$ cat src/rtl/conditioner_pkg.sv
// Shared types and constants for the input conditioning front end.
package conditioner_pkg;

    // Per-button debounce FSM states
    typedef enum logic [1:0] {
        IDLE         = 2'd0,
        PRESS_WAIT   = 2'd1,
        PRESSED      = 2'd2,
        RELEASE_WAIT = 2'd3
    } btn_state_t;

    // Debounce window: short for simulation, long for a real board clock
    localparam int DEBOUNCE_COUNT_TB   = 32'sd4;
    localparam int DEBOUNCE_COUNT_FPGA = 32'sd500000;

    // Larger of two integers, used for counter sizing
    function automatic int max_int(input int a, input int b);
        return (a > b) ? a : b;
    endfunction

    // Counter width able to hold the longer of the two windows without wrapping
    function automatic int cnt_width(input int deb, input int lng);
        return $clog2(max_int(deb, lng) + 32'sd1);
    endfunction

endpackage

$ cat src/rtl/debounce_channel.sv
// Single-button conditioner: synchroniser, debounce FSM and press pulse.
// Optional long-press detection is built when LONG_PRESS_EN is defined.
module debounce_channel
    import conditioner_pkg::*;
#(
    parameter int SYNC_STAGES    = 2,
    parameter int DEBOUNCE_COUNT = DEBOUNCE_COUNT_TB,
    parameter int LONG_COUNT     = 16,
    parameter int CNT_W          = cnt_width(DEBOUNCE_COUNT, LONG_COUNT)
) (
    input  logic clk,
    input  logic rst,
    input  logic raw,
    output logic pulse,
    output logic level
`ifdef LONG_PRESS_EN
    ,
    output logic long_pulse
`endif
);

    localparam logic [CNT_W-1:0] DEB_LAST = CNT_W'(DEBOUNCE_COUNT - 1);
    localparam logic [CNT_W-1:0] CNT_MAX  = {CNT_W{1'b1}};
`ifdef LONG_PRESS_EN
    localparam logic [CNT_W-1:0] LONG_LAST = CNT_W'(LONG_COUNT - 1);
`endif

    logic [SYNC_STAGES-1:0] sync_r;
    logic                   in_s;      // synchronised raw level, 0 = pressed
    btn_state_t             state_r, state_s;
    logic [CNT_W-1:0]       cnt_r, cnt_s;
    logic                   pulse_s, pulse_r, level_r;
`ifdef LONG_PRESS_EN
    logic                   long_s, long_r, done_s, done_r;
`endif

    // Counter step that sticks at all-ones instead of wrapping
    function automatic logic [CNT_W-1:0] sat_inc(input logic [CNT_W-1:0] v);
        return (v == CNT_MAX) ? v : v + CNT_W'(1);
    endfunction

    assign in_s = sync_r[SYNC_STAGES-1];

    // Synchroniser chain; resets to released so a held button still debounces after reset
    always_ff @(posedge clk) begin
        if (!rst) begin
            sync_r <= {SYNC_STAGES{1'b1}};
        end else begin
            sync_r <= {sync_r[SYNC_STAGES-2:0], raw};
        end
    end

    // Next-state, counter and pulse decode
    always_comb begin
        state_s = state_r;
        cnt_s   = cnt_r;
        pulse_s = 1'b0;
`ifdef LONG_PRESS_EN
        long_s  = 1'b0;
        done_s  = done_r;
`endif
        case (state_r)
            IDLE: begin
                cnt_s = '0;
`ifdef LONG_PRESS_EN
                done_s = 1'b0;
`endif
                if (!in_s) begin
                    state_s = PRESS_WAIT;
                end else begin
                    state_s = IDLE;
                end
            end
            PRESS_WAIT: begin
                if (in_s) begin
                    state_s = IDLE;
                    cnt_s   = '0;
                end else if (cnt_r == DEB_LAST) begin
                    state_s = PRESSED;
                    cnt_s   = '0;
                    pulse_s = 1'b1;
                end else begin
                    cnt_s = sat_inc(cnt_r);
                end
            end
            PRESSED: begin
                if (in_s) begin
                    state_s = RELEASE_WAIT;
                    cnt_s   = '0;
                end else begin
`ifdef LONG_PRESS_EN
                    // Counter measures hold time; the done flag blocks repeats until IDLE
                    cnt_s = sat_inc(cnt_r);
                    if ((cnt_r == LONG_LAST) && !done_r) begin
                        long_s = 1'b1;
                        done_s = 1'b1;
                    end else begin
                        long_s = 1'b0;
                    end
`else
                    cnt_s = '0;
`endif
                end
            end
            RELEASE_WAIT: begin
                if (!in_s) begin
                    state_s = PRESSED;
`ifdef LONG_PRESS_EN
                    // The sample that cancels the release is itself a held cycle
                    cnt_s = CNT_W'(1);
`else
                    cnt_s = '0;
`endif
                end else if (cnt_r == DEB_LAST) begin
                    state_s = IDLE;
                    cnt_s   = '0;
                end else begin
                    cnt_s = sat_inc(cnt_r);
                end
            end
            default: begin
                state_s = IDLE;
                cnt_s   = '0;
            end
        endcase
    end

    // State, counter and registered outputs
    always_ff @(posedge clk) begin
        if (!rst) begin
            state_r <= IDLE;
            cnt_r   <= '0;
            pulse_r <= 1'b0;
            level_r <= 1'b0;
`ifdef LONG_PRESS_EN
            long_r  <= 1'b0;
            done_r  <= 1'b0;
`endif
        end else begin
            state_r <= state_s;
            cnt_r   <= cnt_s;
            pulse_r <= pulse_s;
            level_r <= (state_s == PRESSED) || (state_s == RELEASE_WAIT);
`ifdef LONG_PRESS_EN
            long_r  <= long_s;
            done_r  <= done_s;
`endif
        end
    end

    assign pulse = pulse_r;
    assign level = level_r;
`ifdef LONG_PRESS_EN
    assign long_pulse = long_r;
`endif

endmodule

$ cat src/rtl/input_conditioner.sv
// Board input conditioner: debounced button pulses/levels and a filtered switch bank.
// Define LONG_PRESS_EN to add the button_long output and long-press detection.
module input_conditioner
    import conditioner_pkg::*;
#(
    parameter int NUM_BUTTONS    = 3,
    parameter int SWITCH_LEN     = 15,
    parameter int SYNC_STAGES    = 2,
    parameter int DEBOUNCE_COUNT = DEBOUNCE_COUNT_TB,
    parameter int LONG_COUNT     = 16
) (
    input  logic                   clk,
    input  logic                   rst,
    input  logic [NUM_BUTTONS-1:0] button_raw,
    input  logic [SWITCH_LEN-1:0]  switch_raw,
    output logic [NUM_BUTTONS-1:0] button_pulse,
    output logic [NUM_BUTTONS-1:0] button_level,
    output logic [SWITCH_LEN-1:0]  switch_out,
    output logic                   switch_changed
`ifdef LONG_PRESS_EN
    ,
    output logic [NUM_BUTTONS-1:0] button_long
`endif
);

    localparam int               CNT_W   = cnt_width(DEBOUNCE_COUNT, LONG_COUNT);
    localparam logic [CNT_W-1:0] SW_LAST = CNT_W'(DEBOUNCE_COUNT - 1);

    logic [SWITCH_LEN-1:0] sw_sync_r [SYNC_STAGES];
    logic [SWITCH_LEN-1:0] sw_in_s;
    logic [SWITCH_LEN-1:0] shadow_r;
    logic [SWITCH_LEN-1:0] switch_out_r;
    logic [CNT_W-1:0]      sw_cnt_r;
    logic                  changed_r;

    for (genvar g = 0; g < NUM_BUTTONS; g++) begin : gen_chan
        debounce_channel #(
            .SYNC_STAGES    (SYNC_STAGES),
            .DEBOUNCE_COUNT (DEBOUNCE_COUNT),
            .LONG_COUNT     (LONG_COUNT),
            .CNT_W          (CNT_W)
        ) u_chan (
            .clk        (clk),
            .rst        (rst),
            .raw        (button_raw[g]),
            .pulse      (button_pulse[g]),
            .level      (button_level[g])
`ifdef LONG_PRESS_EN
            ,
            .long_pulse (button_long[g])
`endif
        );
    end

    assign sw_in_s = sw_sync_r[SYNC_STAGES-1];

    // Switch synchroniser chains, cleared to 0 on reset
    always_ff @(posedge clk) begin
        if (!rst) begin
            for (int i = 0; i < SYNC_STAGES; i++) begin
                sw_sync_r[i] <= '0;
            end
        end else begin
            sw_sync_r[0] <= switch_raw;
            for (int i = 1; i < SYNC_STAGES; i++) begin
                sw_sync_r[i] <= sw_sync_r[i-1];
            end
        end
    end

    // Stability filter: any change restarts the window; a stable new value is published once
    always_ff @(posedge clk) begin
        if (!rst) begin
            shadow_r     <= '0;
            sw_cnt_r     <= '0;
            switch_out_r <= '0;
            changed_r    <= 1'b0;
        end else if (sw_in_s != shadow_r) begin
            shadow_r  <= sw_in_s;
            sw_cnt_r  <= '0;
            changed_r <= 1'b0;
        end else if (sw_cnt_r == SW_LAST) begin
            if (shadow_r != switch_out_r) begin
                switch_out_r <= shadow_r;
                changed_r    <= 1'b1;
            end else begin
                changed_r    <= 1'b0;
            end
        end else begin
            sw_cnt_r  <= sw_cnt_r + CNT_W'(1);
            changed_r <= 1'b0;
        end
    end

    assign switch_out     = switch_out_r;
    assign switch_changed = changed_r;

endmodule

$ cat config.mk
export PLATFORM = asap7
export DESIGN_NAME = input_conditioner
export DESIGN_NICKNAME = d
export VERILOG_FILES = /design/src/rtl/conditioner_pkg.sv /design/src/rtl/debounce_channel.sv /design/src/rtl/input_conditioner.sv
export SDC_FILE = /design/constraint.sdc
export NUM_CORES = 1
export LEC_CHECK = 0
export ABC_AREA = 0
export BUFFER_PORTS_ARGS = -buffer_cell BUFx2_ASAP7_75t_R
export CAP_MARGIN = 25
export CORE_AREA = 1 1 11.3 11.5
export CORNER = TC
export CTS_BUF_LIST = BUFx16f_ASAP7_75t_R
export CTS_CLUSTER_SIZE = 30
export DETAILED_ROUTE_END_ITERATION = 8
export DIE_AREA = 0 0 12.3 12.5
export PLACE_DENSITY = 0.76
export SLEW_MARGIN = 10
export SYNTH_ARGS = -nofsm -noshare
export SYNTH_HDL_FRONTEND = slang
export SYNTH_SLANG_ARGS = --single-unit
$ cat constraint.sdc
# times in ps, capacitances in fF
create_clock -name clk -period 275 [get_ports clk]
set_input_delay 41.25 -clock clk [delete_from_list [all_inputs] [get_ports clk]]
set_output_delay 41.25 -clock clk [all_outputs]
set_load 5 [all_outputs]
Yosys cells after proc, flatten, opt, wreduce, memory -nomap -nowiden
Memories as Yosys holds them, arrays and structs flattened. Index checks and enable logic that the tools add are counted.

Flip-flop bits (word level): 69. Bits in writable memories: 30. Bits of input ports: 20. Output and inout port bits: 22. Memories kept: 1.

Add/sub/neg operators: 4. Equal/unequal tests: 24. Mux-type cells: 44. Bitwise gates (word level): 8. Reduce and logical (&&, ||, !) cells: 15.

Memories: sw_sync_r (words 2, bits a word 15, read ports 2, clocked after memory_dff 0, wr ports 2, line input_conditioner.sv:29) `logic [SWITCH_LEN-1:0] sw_sync_r [SYNC_STAGES];`.

Operator list (number): $mux 5 (12); $pmux 5 s3 (3); $mux 15 (2); $mux 2 (15); $ne 15x15->1 (2); $eq 2x2->1 const B (12); $pmux 2 s4 (3); $add 5x1->5 const B (4); $eq 5x2->1 const B (4); $eq 5x5->1 const B (3); $reduce_or 3->1 (4); $mux 1 (9); $reduce_or 2->1 (4); $eq 2x1->1 const B (3); $logic_not 2->1 (3); $not 1->1 (6); $logic_or 1x1->1 (3); $reduce_and 3->1 (1); $or 1x1->1 (2).

Longest topological paths before layout
Gate-level depths: netlist of run 1.

Word-level depth: 6. Mapped depth: 8.

By module
Synthesis of run 1 repeated with hierarchy kept, for this count alone.

Cell total of the unflattened synthesis: 373. Area, all modules: 55.360 sq um.

Modules (own cells, without submodules): input_conditioner (times used 1, cells each 241, area each 36.858 sq um, seq. area each 19.246 sq um); debounce_channel (times used 3, cells each 44, area each 6.167 sq um, seq. area each 2.916 sq um).

Worst setup path before layout of run 1
OpenSTA, ideal clock, no wires.

Path type: register -> register. Start: register shadow_r[7]. End: register switch_out_r[10], in the netlist switch_out[10]. Library setup time: 20.1 ps. Arrival: 297.6 ps. Setup slack: -42.7 ps. Cell stages (with the launch flop): 9. Buffers on the path: 2. Period minus slack after synthesis: 317.7 ps. Cells stage by stage: DFFHQNx1 -> XOR2x1 -> OR4x1 -> OR5x1 -> OR5x1 -> BUFx6f -> NAND2x2 -> BUFx4f -> OA211x2.

Word-level cells in the longest chain between the ends: 3. Elaborated cells between the ends (all ways): 4. Those cells by class: 2 x eq/ne; 1 x bitwise; 1 x reduce/logical.

Ends and longest elaborated chain: start: declaration (line input_conditioner.sv:31) `logic [SWITCH_LEN-1:0] shadow_r;`; start signal: assignment (line input_conditioner.sv:79) `shadow_r <= sw_in_s;`; $ne 15x15->1 (line input_conditioner.sv:78) `end else if (sw_in_s != shadow_r) begin`; $not 1->1 (no source line); $reduce_and 3->1 (no source line) *; end signal: assignment (line input_conditioner.sv:84) `switch_out_r <= shadow_r;`; end: declaration (line input_conditioner.sv:32) `logic [SWITCH_LEN-1:0] switch_out_r;`.

Every way passes the cells marked *; elsewhere a longest branch is shown, timed or not. A chain may end at the register's enable or synchronous reset.

Final worst setup path of run 1
Start: register shadow_r[7]. End: register switch_out_r[0], in the netlist switch_out[0].

The elaborated chain is that of the path after synthesis.

==> results.txt, run 1 <==
Outcome - finished, violations left
Failing checks - setup timing
CP top delay family - simple AND/OR/NAND/NOR gates
Root Driver - BUFx16f
Synthesis-to-finish area growth - 17.4%
Final hold violations - 0
Relative max-transition margin - 78.4%
Clock Skews - 4.93 ps
CTS clk-pin slew, worst paths - 13 ps
Area leader, netlist - DFFHQNx1
Mean Syn Cell Area - 0.142 um^2
Share of the synthesized area in the top cell type - 51.6%
Final core utilization - 60.5%
Residual DRC - 0
Hold_buf cts - 0
Largest cells by area after synthesis - DFFHQNx1 52%, NOR2x1 5.6%, OA211x2 5.4%, XNOR2x2 5.3%, INVx1 5.0%
Avg WL per Cell - 1.45 um
Die Height - 12.5 um
First-pass GRT wire length - 1280 um
CTS Buffer Depth - 2
Dpl cells - 501
Compound-Gate Fraction of Synth Area - 10.1%
Crit path top cell by count - OR5x1
Worst hold path class - in2reg
GPL Wtd Cong - 0.558
M4 wire len - 59 um
Drt first pass iters - 4
Synth Instances - 381
Critical Path RT - 317 ps
Nets - 458
Post-DP HPWL - 558 um
Wl on M2 - 313 um
Worst-path cell chain - XOR2x1 -> OR4x1 -> OR5x1 -> OR5x1 -> BUFx3 -> AO21x1 -> OA211x2
CTS H-Tree Depth - 3
CP Capture Type - flop
Storage element area - 28.0 um^2
Fillcell total - 482
R2R setup slack - -43 ps
Final setup viols - 16
Simple-Gate Fraction of Synth Area - 19.5%
Crit start category - flop
Peak supply drop - 7.70 mV
Die width - 12.3 um
Post-synthesis xor/xnor area fraction - 10.1%
PortBufs - 41
Die area - 154 um^2
Worst setup margin - -42.8 ps
Crit path largest cell delay - 58 ps
P per Cell Area - 14,100 nW/um^2
Seq cells post-synth - 96
Gr usage total - 6.52%
CTS tree - built
Leakage power - 0.0614 uW
CTS buffer count - 9
Via count - 3,019
Highest metal used - M5
Total of max-cap violations - 0
Largest net degree at the start of global routing - 34
Via density - 5.82
YS warnings - 1
Max stage delay cell, worst path - DFFHQNx1
Fraction of layout cells with a size suffix above 1 - 39.3%
Io pins - 42
Worst Max-Slew Pin Slew - 69.3 ps
Starting Density - 51.5%
Hold WS - 11.5 ps
Routed Antenna Nets - 0
GRT overflow - 0
CORE AREA - 105 um^2
CP max FO - 7
RSZ-0062 raised after global routing - true
Vias in the first global route - 2,946
WP buf/inv - 1
DR iter-0 viols - 71
Setup TNS - -619 ps
WL M3 - 348 um
WS Path Type - reg2reg
Non-filler instance count after layout - 519
Area of the multi-input gates - 22.1 um^2
Cell Rows - 38
Post-synthesis cell type count - 28
Post-Syn Nets - 401
Final total power - 897 uW
Max Fclk - 3.15 GHz
Crit path DAT - 360 ps
Drt total wl - 750 um
Clock Latency Late Sink - 49 ps
Sequential area share after synthesis - 51.6%
Ant diodes - 0
Post-synthesis adder-cell area fraction - 0.726%
Pins Over Slew Limit - 0
Synthesized area - 54.3 um^2
Min Tclk post-route - 318 ps
Main combinational cell family by area after synthesis - simple AND/OR/NAND/NOR gates
Tcrit/Tclk final - 116%
Clock Sinks - 96
## state kept, by name (all words and copies together), names as in the netlist
| register | flops |
|---|---|
| sw_sync_r | 30 |
| gen_chan.u_chan.cnt_r | 15 |
| shadow_r | 15 |
| switch_out | 15 |
| gen_chan.u_chan.sync_r | 6 |
| sw_cnt_r | 5 |
| gen_chan.u_chan.state_r | 4 |
| gen_chan.u_chan.pulse | 3 |
| gen_chan.u_chan.level | 2 |
| switch_changed | 1 |
## area by class of cell
class | instances | share of cell area [%]
Clock buffer | 9 | 4.53
Clock inverter | 7 | 1.10
Inverter | 62 | 4.26
Multi-Input combinational cell | 205 | 34.8
Sequential cell | 96 | 43.9
Tap cell | 76 | 3.48
Timing Repair Buffer | 64 | 7.94
## path summary, 6_finish.rpt
check                          startpoint                            to  cells after the start
min                         switch_raw[6]               sw_sync_r[0][6]                      2
min reg2reg  gen_chan[2].u_chan.sync_r[0]  gen_chan[2].u_chan.sync_r[1]                      1
max reg2reg                   shadow_r[7]                 switch_out[0]                      7
max                           shadow_r[7]                 switch_out[0]                      7
## cells in the final DEF (no fill, tap or decap), types with 5 or more instances in the layout
cell / netlist / final
BUFx16f: 0 / 9
OR2x2: 7 / 7
DFFHQNx1: 96 / 96
BUFx2: 15 / 41
XOR2x2: 15 / 15
OA21x2: 5 / 5
AO21x1: 18 / 18
AND5x1: 5 / 5
BUFx3: 0 / 22
OA211x2: 25 / 25
NOR2x1: 35 / 35
AND2x2: 17 / 17
AND3x1: 13 / 12
OR3x1: 7 / 7
AND4x1: 6 / 6
XNOR2x2: 18 / 18
NAND2x1: 17 / 17
INVx1: 62 / 62
## cells by family after synthesis
group,Yosys count
AND/OR/NAND/NOR,116
flip-flops,96
buffers and inverters,80
AO/OA/AOI/OAI,52
XOR/XNOR,34
adder cells (fa/ha/maj),3
## synthesized netlist by cell type (all sizes together)
| master | count |
|---|---|
| DFFHQN | 96 |
| INV | 62 |
| NOR2 | 35 |
| OA211 | 25 |
| AO21 | 18 |
| BUF | 18 |
| NAND2 | 18 |
| XNOR2 | 18 |
| AND2 | 17 |
| XOR2 | 16 |
| AND3 | 14 |
| OR2 | 7 |
| OR3 | 7 |
| AND4 | 6 |
| AND5 | 5 |
| OA21 | 5 |
| OR4 | 5 |
| AOI21 | 3 |
| MAJ | 3 |
| OR5 | 2 |
| OAI21 | 1 |
## timing repair
| action | in CTS | in global routing |
|---|---|---|
| resized for setup | 3 | 1 |
| setup endpoints to repair | 18 | 20 |
| setup buffers | 1 | 0 |
| cloned | 1 | 0 |
| pin swaps | 1 | 3 |
## per-layer routing
layer	track usage [%]	vias to the layer above
M6	0	0
M3	12.1	113
M4	2.62	29
M5	3.11	0
M7	0	-
M1	-	1323
M2	14.3	1554
## report_power, final
group,switching (uW),total (uW),internal [uW]
logic,20.6,48.6,28.0
clock network,177,417,240
registers,6.42,431,425
## through the flow
stage          worst slack [ps]  area (um^2)
2_1_floorplan             -37.0         54.3
3_3_place_gp              -32.7         59.7
3_5_place_dp              -38.2         59.7
4_1_cts                   -41.7         63.6
5_1_grt                   -52.8         63.7
6_report                  -42.8         63.7
Note: power is estimated with default switching activity, not from simulation.
==> run 2: changes to the inputs <==
--- a/config.mk
+++ b/config.mk
@@ -8,14 +8,16 @@
 export ABC_AREA = 0
 export BUFFER_PORTS_ARGS = -buffer_cell BUFx2_ASAP7_75t_R
 export CAP_MARGIN = 25
-export CORE_AREA = 1 1 11.3 11.5
+export CORE_AREA = 1 1 10.8 11
 export CORNER = TC
 export CTS_BUF_LIST = BUFx16f_ASAP7_75t_R
 export CTS_CLUSTER_SIZE = 30
 export DETAILED_ROUTE_END_ITERATION = 8
-export DIE_AREA = 0 0 12.3 12.5
-export PLACE_DENSITY = 0.76
+export DIE_AREA = 0 0 11.8 12
+export PLACE_DENSITY = 0.8
 export SLEW_MARGIN = 10
 export SYNTH_ARGS = -nofsm -noshare
 export SYNTH_HDL_FRONTEND = slang
+export SYNTH_HIERARCHICAL = 1
+export SYNTH_MINIMUM_KEEP_SIZE = 0
 export SYNTH_SLANG_ARGS = --single-unit
==> constraint.sdc (replaced) <==
# times in ps, capacitances in fF
create_clock -name clk -period 360 [get_ports clk]
set_input_delay 54 -clock clk [delete_from_list [all_inputs] [get_ports clk]]
set_output_delay 54 -clock clk [all_outputs]
set_load 5 [all_outputs]
==> results.txt, run 2 <==
Leakage power - 0.0586 uW
CTS tree - built
Largest cells by area after synthesis - DFFHQNx1 51%, NOR2x1 5.7%, XNOR2x2 5.2%, OA211x2 5.1%, XOR2x2 4.3%
Dpl ws - 47.8 ps
Post-synthesis cell type count - 33
P per Cell Area - 10,700 nW/um^2
R2R setup slack - 43 ps
Avg WL per Cell - 1.52 um
Final hold violations - 0
Peak supply drop - 4.49 mV
First-pass GRT wire length - 1270 um
Root Driver - BUFx16f
Largest net degree at the start of global routing - 28
CP max FO - 10
Starting Density - 58.3%
Crit start category - flop
CTS clk-pin slew, worst paths - 13 ps
Commonest non-fill, non-tap cell in the layout - DFFHQNx1
Clock Latency Late Sink - 48 ps
Reg2Reg Depth - 7
Reg2Reg Launch Point - shadow_r[2]
Setup TNS - 0 ps
Clock Sinks - 96
WS Path Type - reg2reg
CORE AREA - 95.0 um^2
Synthesis-to-finish area growth - 15.0%
Hold_buf cts - 0
Synth Instances - 373
Cts repair resizes - 0
DR iter-0 viols - 106
Worst Max-Slew Pin Slew - 112 ps
Ant diodes - 0
Min Tclk post-route - 317 ps
Tcrit/Tclk final - 88.1%
Sequential area share after synthesis - 50.6%
GRT overflow - 0
Share of the synthesized area in the top cell type - 50.6%
Worst hold path class - in2reg
Critical R2R Capture - switch_out[5]
Commonest cells post-synth - 96 x DFFHQNx1, 54 x INVx1, 36 x NOR2x1, 24 x OA211x2, 23 x NAND2x1
Max reg flops - 30
Post-Syn Nets - 393
Worst setup margin - 42.9 ps
Count leader, synth - DFFHQNx1
Max Fclk - 3.15 GHz
Drt total wl - 749 um
CP Launch Point - shadow_r[2]
Post-synth ARST share - 0%
CTS H-Tree Depth - 3
Final total power - 682 uW
CTS buffer count - 9
Commonest non-fill, non-tap cells in the layout - 96 x DFFHQNx1, 54 x INVx1, 41 x BUFx2
Via density - 6.09
Vias in the first global route - 2,936
Residual DRC - 0
RSZ-0062 raised after global routing - false
Final setup viols - 0
Synthesized area - 55.4 um^2
Critical Path End - switch_out[5]
Pins Over Slew Limit - 0
Via count - 2,995
Drt first pass iters - 4
Crit path DAT - 358 ps
CTS Buffer Depth - 2
GPL Wtd Cong - 0.526
Relative max-transition margin - 65.1%
Mean Syn Cell Area - 0.148 um^2
Die width - 11.8 um
Nets - 435
PortBufs - 41
Gr usage total - 6.83%
Area leader, netlist - DFFHQNx1
Largest reg by FF count - sw_sync_r
Critical Path RT - 400 ps
Clock Skews - 4.10 ps
Final core utilization - 67.0%
Routed Antenna Nets - 0
Cell Rows - 36
YS warnings - 35
Seq cells post-synth - 96
Total of max-cap violations - 0
Dominant synthesized flop cell - DFFHQNx1
Outcome - finished, final reports clean
Die area - 142 um^2
Post-DP HPWL - 535 um
Fillcell total - 431
Io pins - 42
Die Height - 12 um
Postcts setup bufs - 0
Fraction of layout cells with a size suffix above 1 - 36.7%
CP Capture Type - flop
## run 2: cell types whose count changed in the layout (fill, tap and decap cells not counted), moves of 6 or more
cell and delta:
INVx1 -8, NAND2x1 +6, BUFx3 -19, OR2x2 -6
## run 2: metal layers
metal / wire (um) / share of wire (%) / GRT usage, % / vias to the layer above
M1: - / - / - / 1289
M2: 309 / 41 / 15.7 / 1559
M3: 357 / 48 / 12.7 / 124
M4: 59 / 7.9 / 2.89 / 23
M5: 21 / 2.8 / 2.48 / 0
M6: 0 / 0 / 0 / 0
M7: 0 / 0 / 0 / -
## run 2: worst min path at each step
stage | start | to | slack, ps | depth (start not counted)
after floorplan | gen_chan[0].u_chan/sync_r[0] | gen_chan[0].u_chan/sync_r[1] | 45 | 1
after global placement | gen_chan[1].u_chan/sync_r[0] | gen_chan[1].u_chan/sync_r[1] | 46 | 1
after detailed placement | gen_chan[0].u_chan/sync_r[0] | gen_chan[0].u_chan/sync_r[1] | 46 | 1
after CTS | button_raw[0] | gen_chan[0].u_chan/sync_r[0] | 21 | 3
after global routing | button_raw[0] | gen_chan[0].u_chan/sync_r[0] | 19 | 3
final | button_raw[2] | gen_chan[2].u_chan/sync_r[0] | 23 | 3
## run 2: power by group
group	leakage, uW	total (uW)	switching [uW]	internal (uW)
registers	0.0213	330	5.52	324
clock network	0.00551	323	138	185
logic	0.0318	29.5	12.8	16.6
total	0.0586	682	156	525
## run 2: area by class of cell
type | instances | area, um^2 | area share [%]
Multi-Input combinational cell | 209 | 23.4 | 36.7
Clock inverter | 7 | 1.57 | 2.47
Inverter | 54 | 2.36 | 3.71
Tap cell | 72 | 2.10 | 3.30
Timing Repair Buffer | 45 | 3.40 | 5.33
Clock buffer | 9 | 2.89 | 4.53
Sequential cell | 96 | 28.0 | 44.0
## run 2: cells by family (layout without fill, tap and decap cells)
kind of cell	after synthesis	count (layout)	share of synthesized area, %
buf+inv	68	115	7.22
xor+xnor	34	34	9.88
fa+ha+maj	3	3	0.711
simple gates	121	121	21.5
compound gates	51	51	10.1
flops	96	96	50.6
## run 2: worst max-delay path: stages (launching register included)
cell	delay (ps)
DFFHQNx1	63
XOR2x2	35
OR4x1	37
OR4x2	45
OA21x2	38
BUFx3	33
AO21x1	23
OA211x2	35
## run 2: through the flow
stage	hold WS [ps]	cell area [um^2]	std cells
after global placement	45.9	59.2	476
after global routing	19.4	63.7	492
after detailed placement	46.3	59.2	476
after floorplan	45.1	55.4	373
final	22.8	63.7	492
after CTS	21.2	63.7	492
==> run 3: changes to the inputs <==
==> constraint.sdc (replaced) <==
# times in ps, capacitances in fF
create_clock -name clk -period 345 [get_ports clk]
set_input_delay 51.75 -clock clk [delete_from_list [all_inputs] [get_ports clk]]
set_output_delay 51.75 -clock clk [all_outputs]
set_load 5 [all_outputs]
==> results.txt, run 3 (same netlist as run 2, synthesis figures left out) <==
Outcome - finished, final reports clean
Hold_buf cts - 0
Nets - 434
M2 Use GR - 15.3%
Min Tclk post-route - 320 ps
Post-DP HPWL - 538 um
CP Capture Type - flop
PortBufs - 41
Critical Path RT - 385 ps
Gr usage total - 6.90%
Peak supply drop - 4.45 mV
Crit path DAT - 360 ps
P per Cell Area - 11,500 nW/um^2
Crit start category - flop
Avg WL per Cell - 1.53 um
Wl on M2 - 310 um
Max stage delay cell, worst path - DFFHQNx1
Grt M4 use - 2.35%
Cell Area, Placed - 59.2 um^2
Crit path largest cell delay - 63 ps
Commonest non-fill, non-tap cell in the layout - DFFHQNx1
Tcrit/Tclk final - 92.8%
P_int - 565 uW
Setup TNS - 0 ps
Vias in the first global route - 2,971
CP max FO - 9
Final hold violations - 0
Via density - 6.18
M4 wire len - 59 um
CTS H-Tree Depth - 3
Final total power - 725 uW
Clk pwr share - 48.2%
CORE AREA - 95.0 um^2
Routed Antenna Nets - 0
Drt total wl - 751 um
Io pins - 42
Residual DRC - 0
DR iter-0 viols - 96
Largest reg by FF count - sw_sync_r
CTS buffer count - 9
Root Driver - BUFx16f
Synthesis-to-finish area growth - 14.2%
Drt first pass iters - 3
WS Path Type - reg2reg
Die Height - 12 um
Clock Sinks - 96
Worst-path cell chain - XOR2x2 -> OR4x1 -> OR4x2 -> OA21x2 -> BUFx3 -> AO21x1 -> OA211x2
First-pass GRT wire length - 1290 um
Fillcell total - 435
Cts repair resizes - 0
CTS Buffer Depth - 2
Worst Max-Slew Pin Slew - 107 ps
Max reg flops - 30
Cell Rows - 36
Die area - 142 um^2
Via count - 3,032
Starting Density - 58.3%
GRT overflow - 0
Worst hold path class - in2reg
Switch share - 22.0%
Commonest non-fill, non-tap cells in the layout - 96 x DFFHQNx1, 54 x INVx1, 41 x BUFx2
Clock Latency Late Sink - 48 ps
CTS tree - built
Fraction of layout cells with a size suffix above 1 - 36.5%
Final setup viols - 0
Final Cell Area - 63.2 um^2
Relative max-transition margin - 66.7%
GR Util M3 - 12.9%
Switching power - 160 uW
Part of the power in registers - 47.5%
WL M3 - 347 um
Postcts setup bufs - 0
Die width - 11.8 um
CTS clk-pin slew, worst paths - 13 ps
Max Fclk - 3.13 GHz
RSZ-0062 raised after global routing - false
Leakage power - 0.0589 uW
Ant diodes - 0
GPL Wtd Cong - 0.529
Pins Over Slew Limit - 0
Comb power frac - 4.3%
Clock Skews - 4.14 ps
Busiest grt layer - M2
Total of max-cap violations - 0
Largest net degree at the start of global routing - 52
==> run 3: changes by cell type in the layout (fill, tap and decap cells not counted) <==
cell,delta
CKINVDCx5p33,-3
BUFx6f,+1
BUFx16f,+1
INVx5,-1
BUFx3,-2
INVx6,+2
INVx2,+1
==> run 3: per-stage QoR <==
step / std cells / util (%) / hold slack, ps / worst slack, ps
floorplan: 373 / - / 45.1 / 38.9
global placement: 475 / 62.3 / 45.9 / 36.8
detailed placement: 475 / 62.3 / 46.7 / 32.9
CTS: 491 / 66.5 / 18.1 / 28.0
global route: 491 / 66.5 / 18.2 / 21.5
finish: 491 / 66.5 / 19.2 / 25.0
==> run 3: power groups by stage <==
stage               combinational, uW  sequential (uW)  clock [uW]
finish                           30.8              344         350
global placement                 30.6              353           0
CTS                              31.0              345         351
floorplan                        25.2              352           0
detailed placement               30.9              353           0
global route                     32.4              344         362
==> run 3: worst paths after layout <==
path | from | endpoint | slack, ps | depth (start not counted)
setup / recovery | shadow_r[4] | switch_out[1] | 25 | 7
hold / removal | button_raw[0] | gen_chan[0].u_chan/sync_r[0] | 19 | 3
setup reg to reg | shadow_r[4] | switch_out[1] | 25 | 7
hold reg to reg | gen_chan[1].u_chan/sync_r[0] | gen_chan[1].u_chan/sync_r[1] | 44 | 1
==> run 3: layout make-up <==
type / count / area (um^2) / area share (%)
Sequential cell: 96 / 28.0 / 44.3
Clock buffer: 10 / 3.21 / 5.07
Clock inverter: 6 / 0.802 / 1.27
Timing Repair Buffer: 44 / 3.37 / 5.33
Multi-Input combinational cell: 209 / 23.4 / 37.0
Tap cell: 72 / 2.10 / 3.32
Inverter: 54 / 2.36 / 3.74
==> run 3: worst max-delay path: cells and delay by family, from the launching register on <==
family	cells	cell delay, ps
xor+xnor	1	36
simple gates	2	80
compound gates	3	98
buf+inv	1	33
flops	1	63
==> run 3: metal layers <==
metal	up-vias	share of wire [%]
M5	0	4.4
M2	1574	41
M6	0	0
M3	141	46
M7	-	0
M1	1287	-
M4	30	7.9
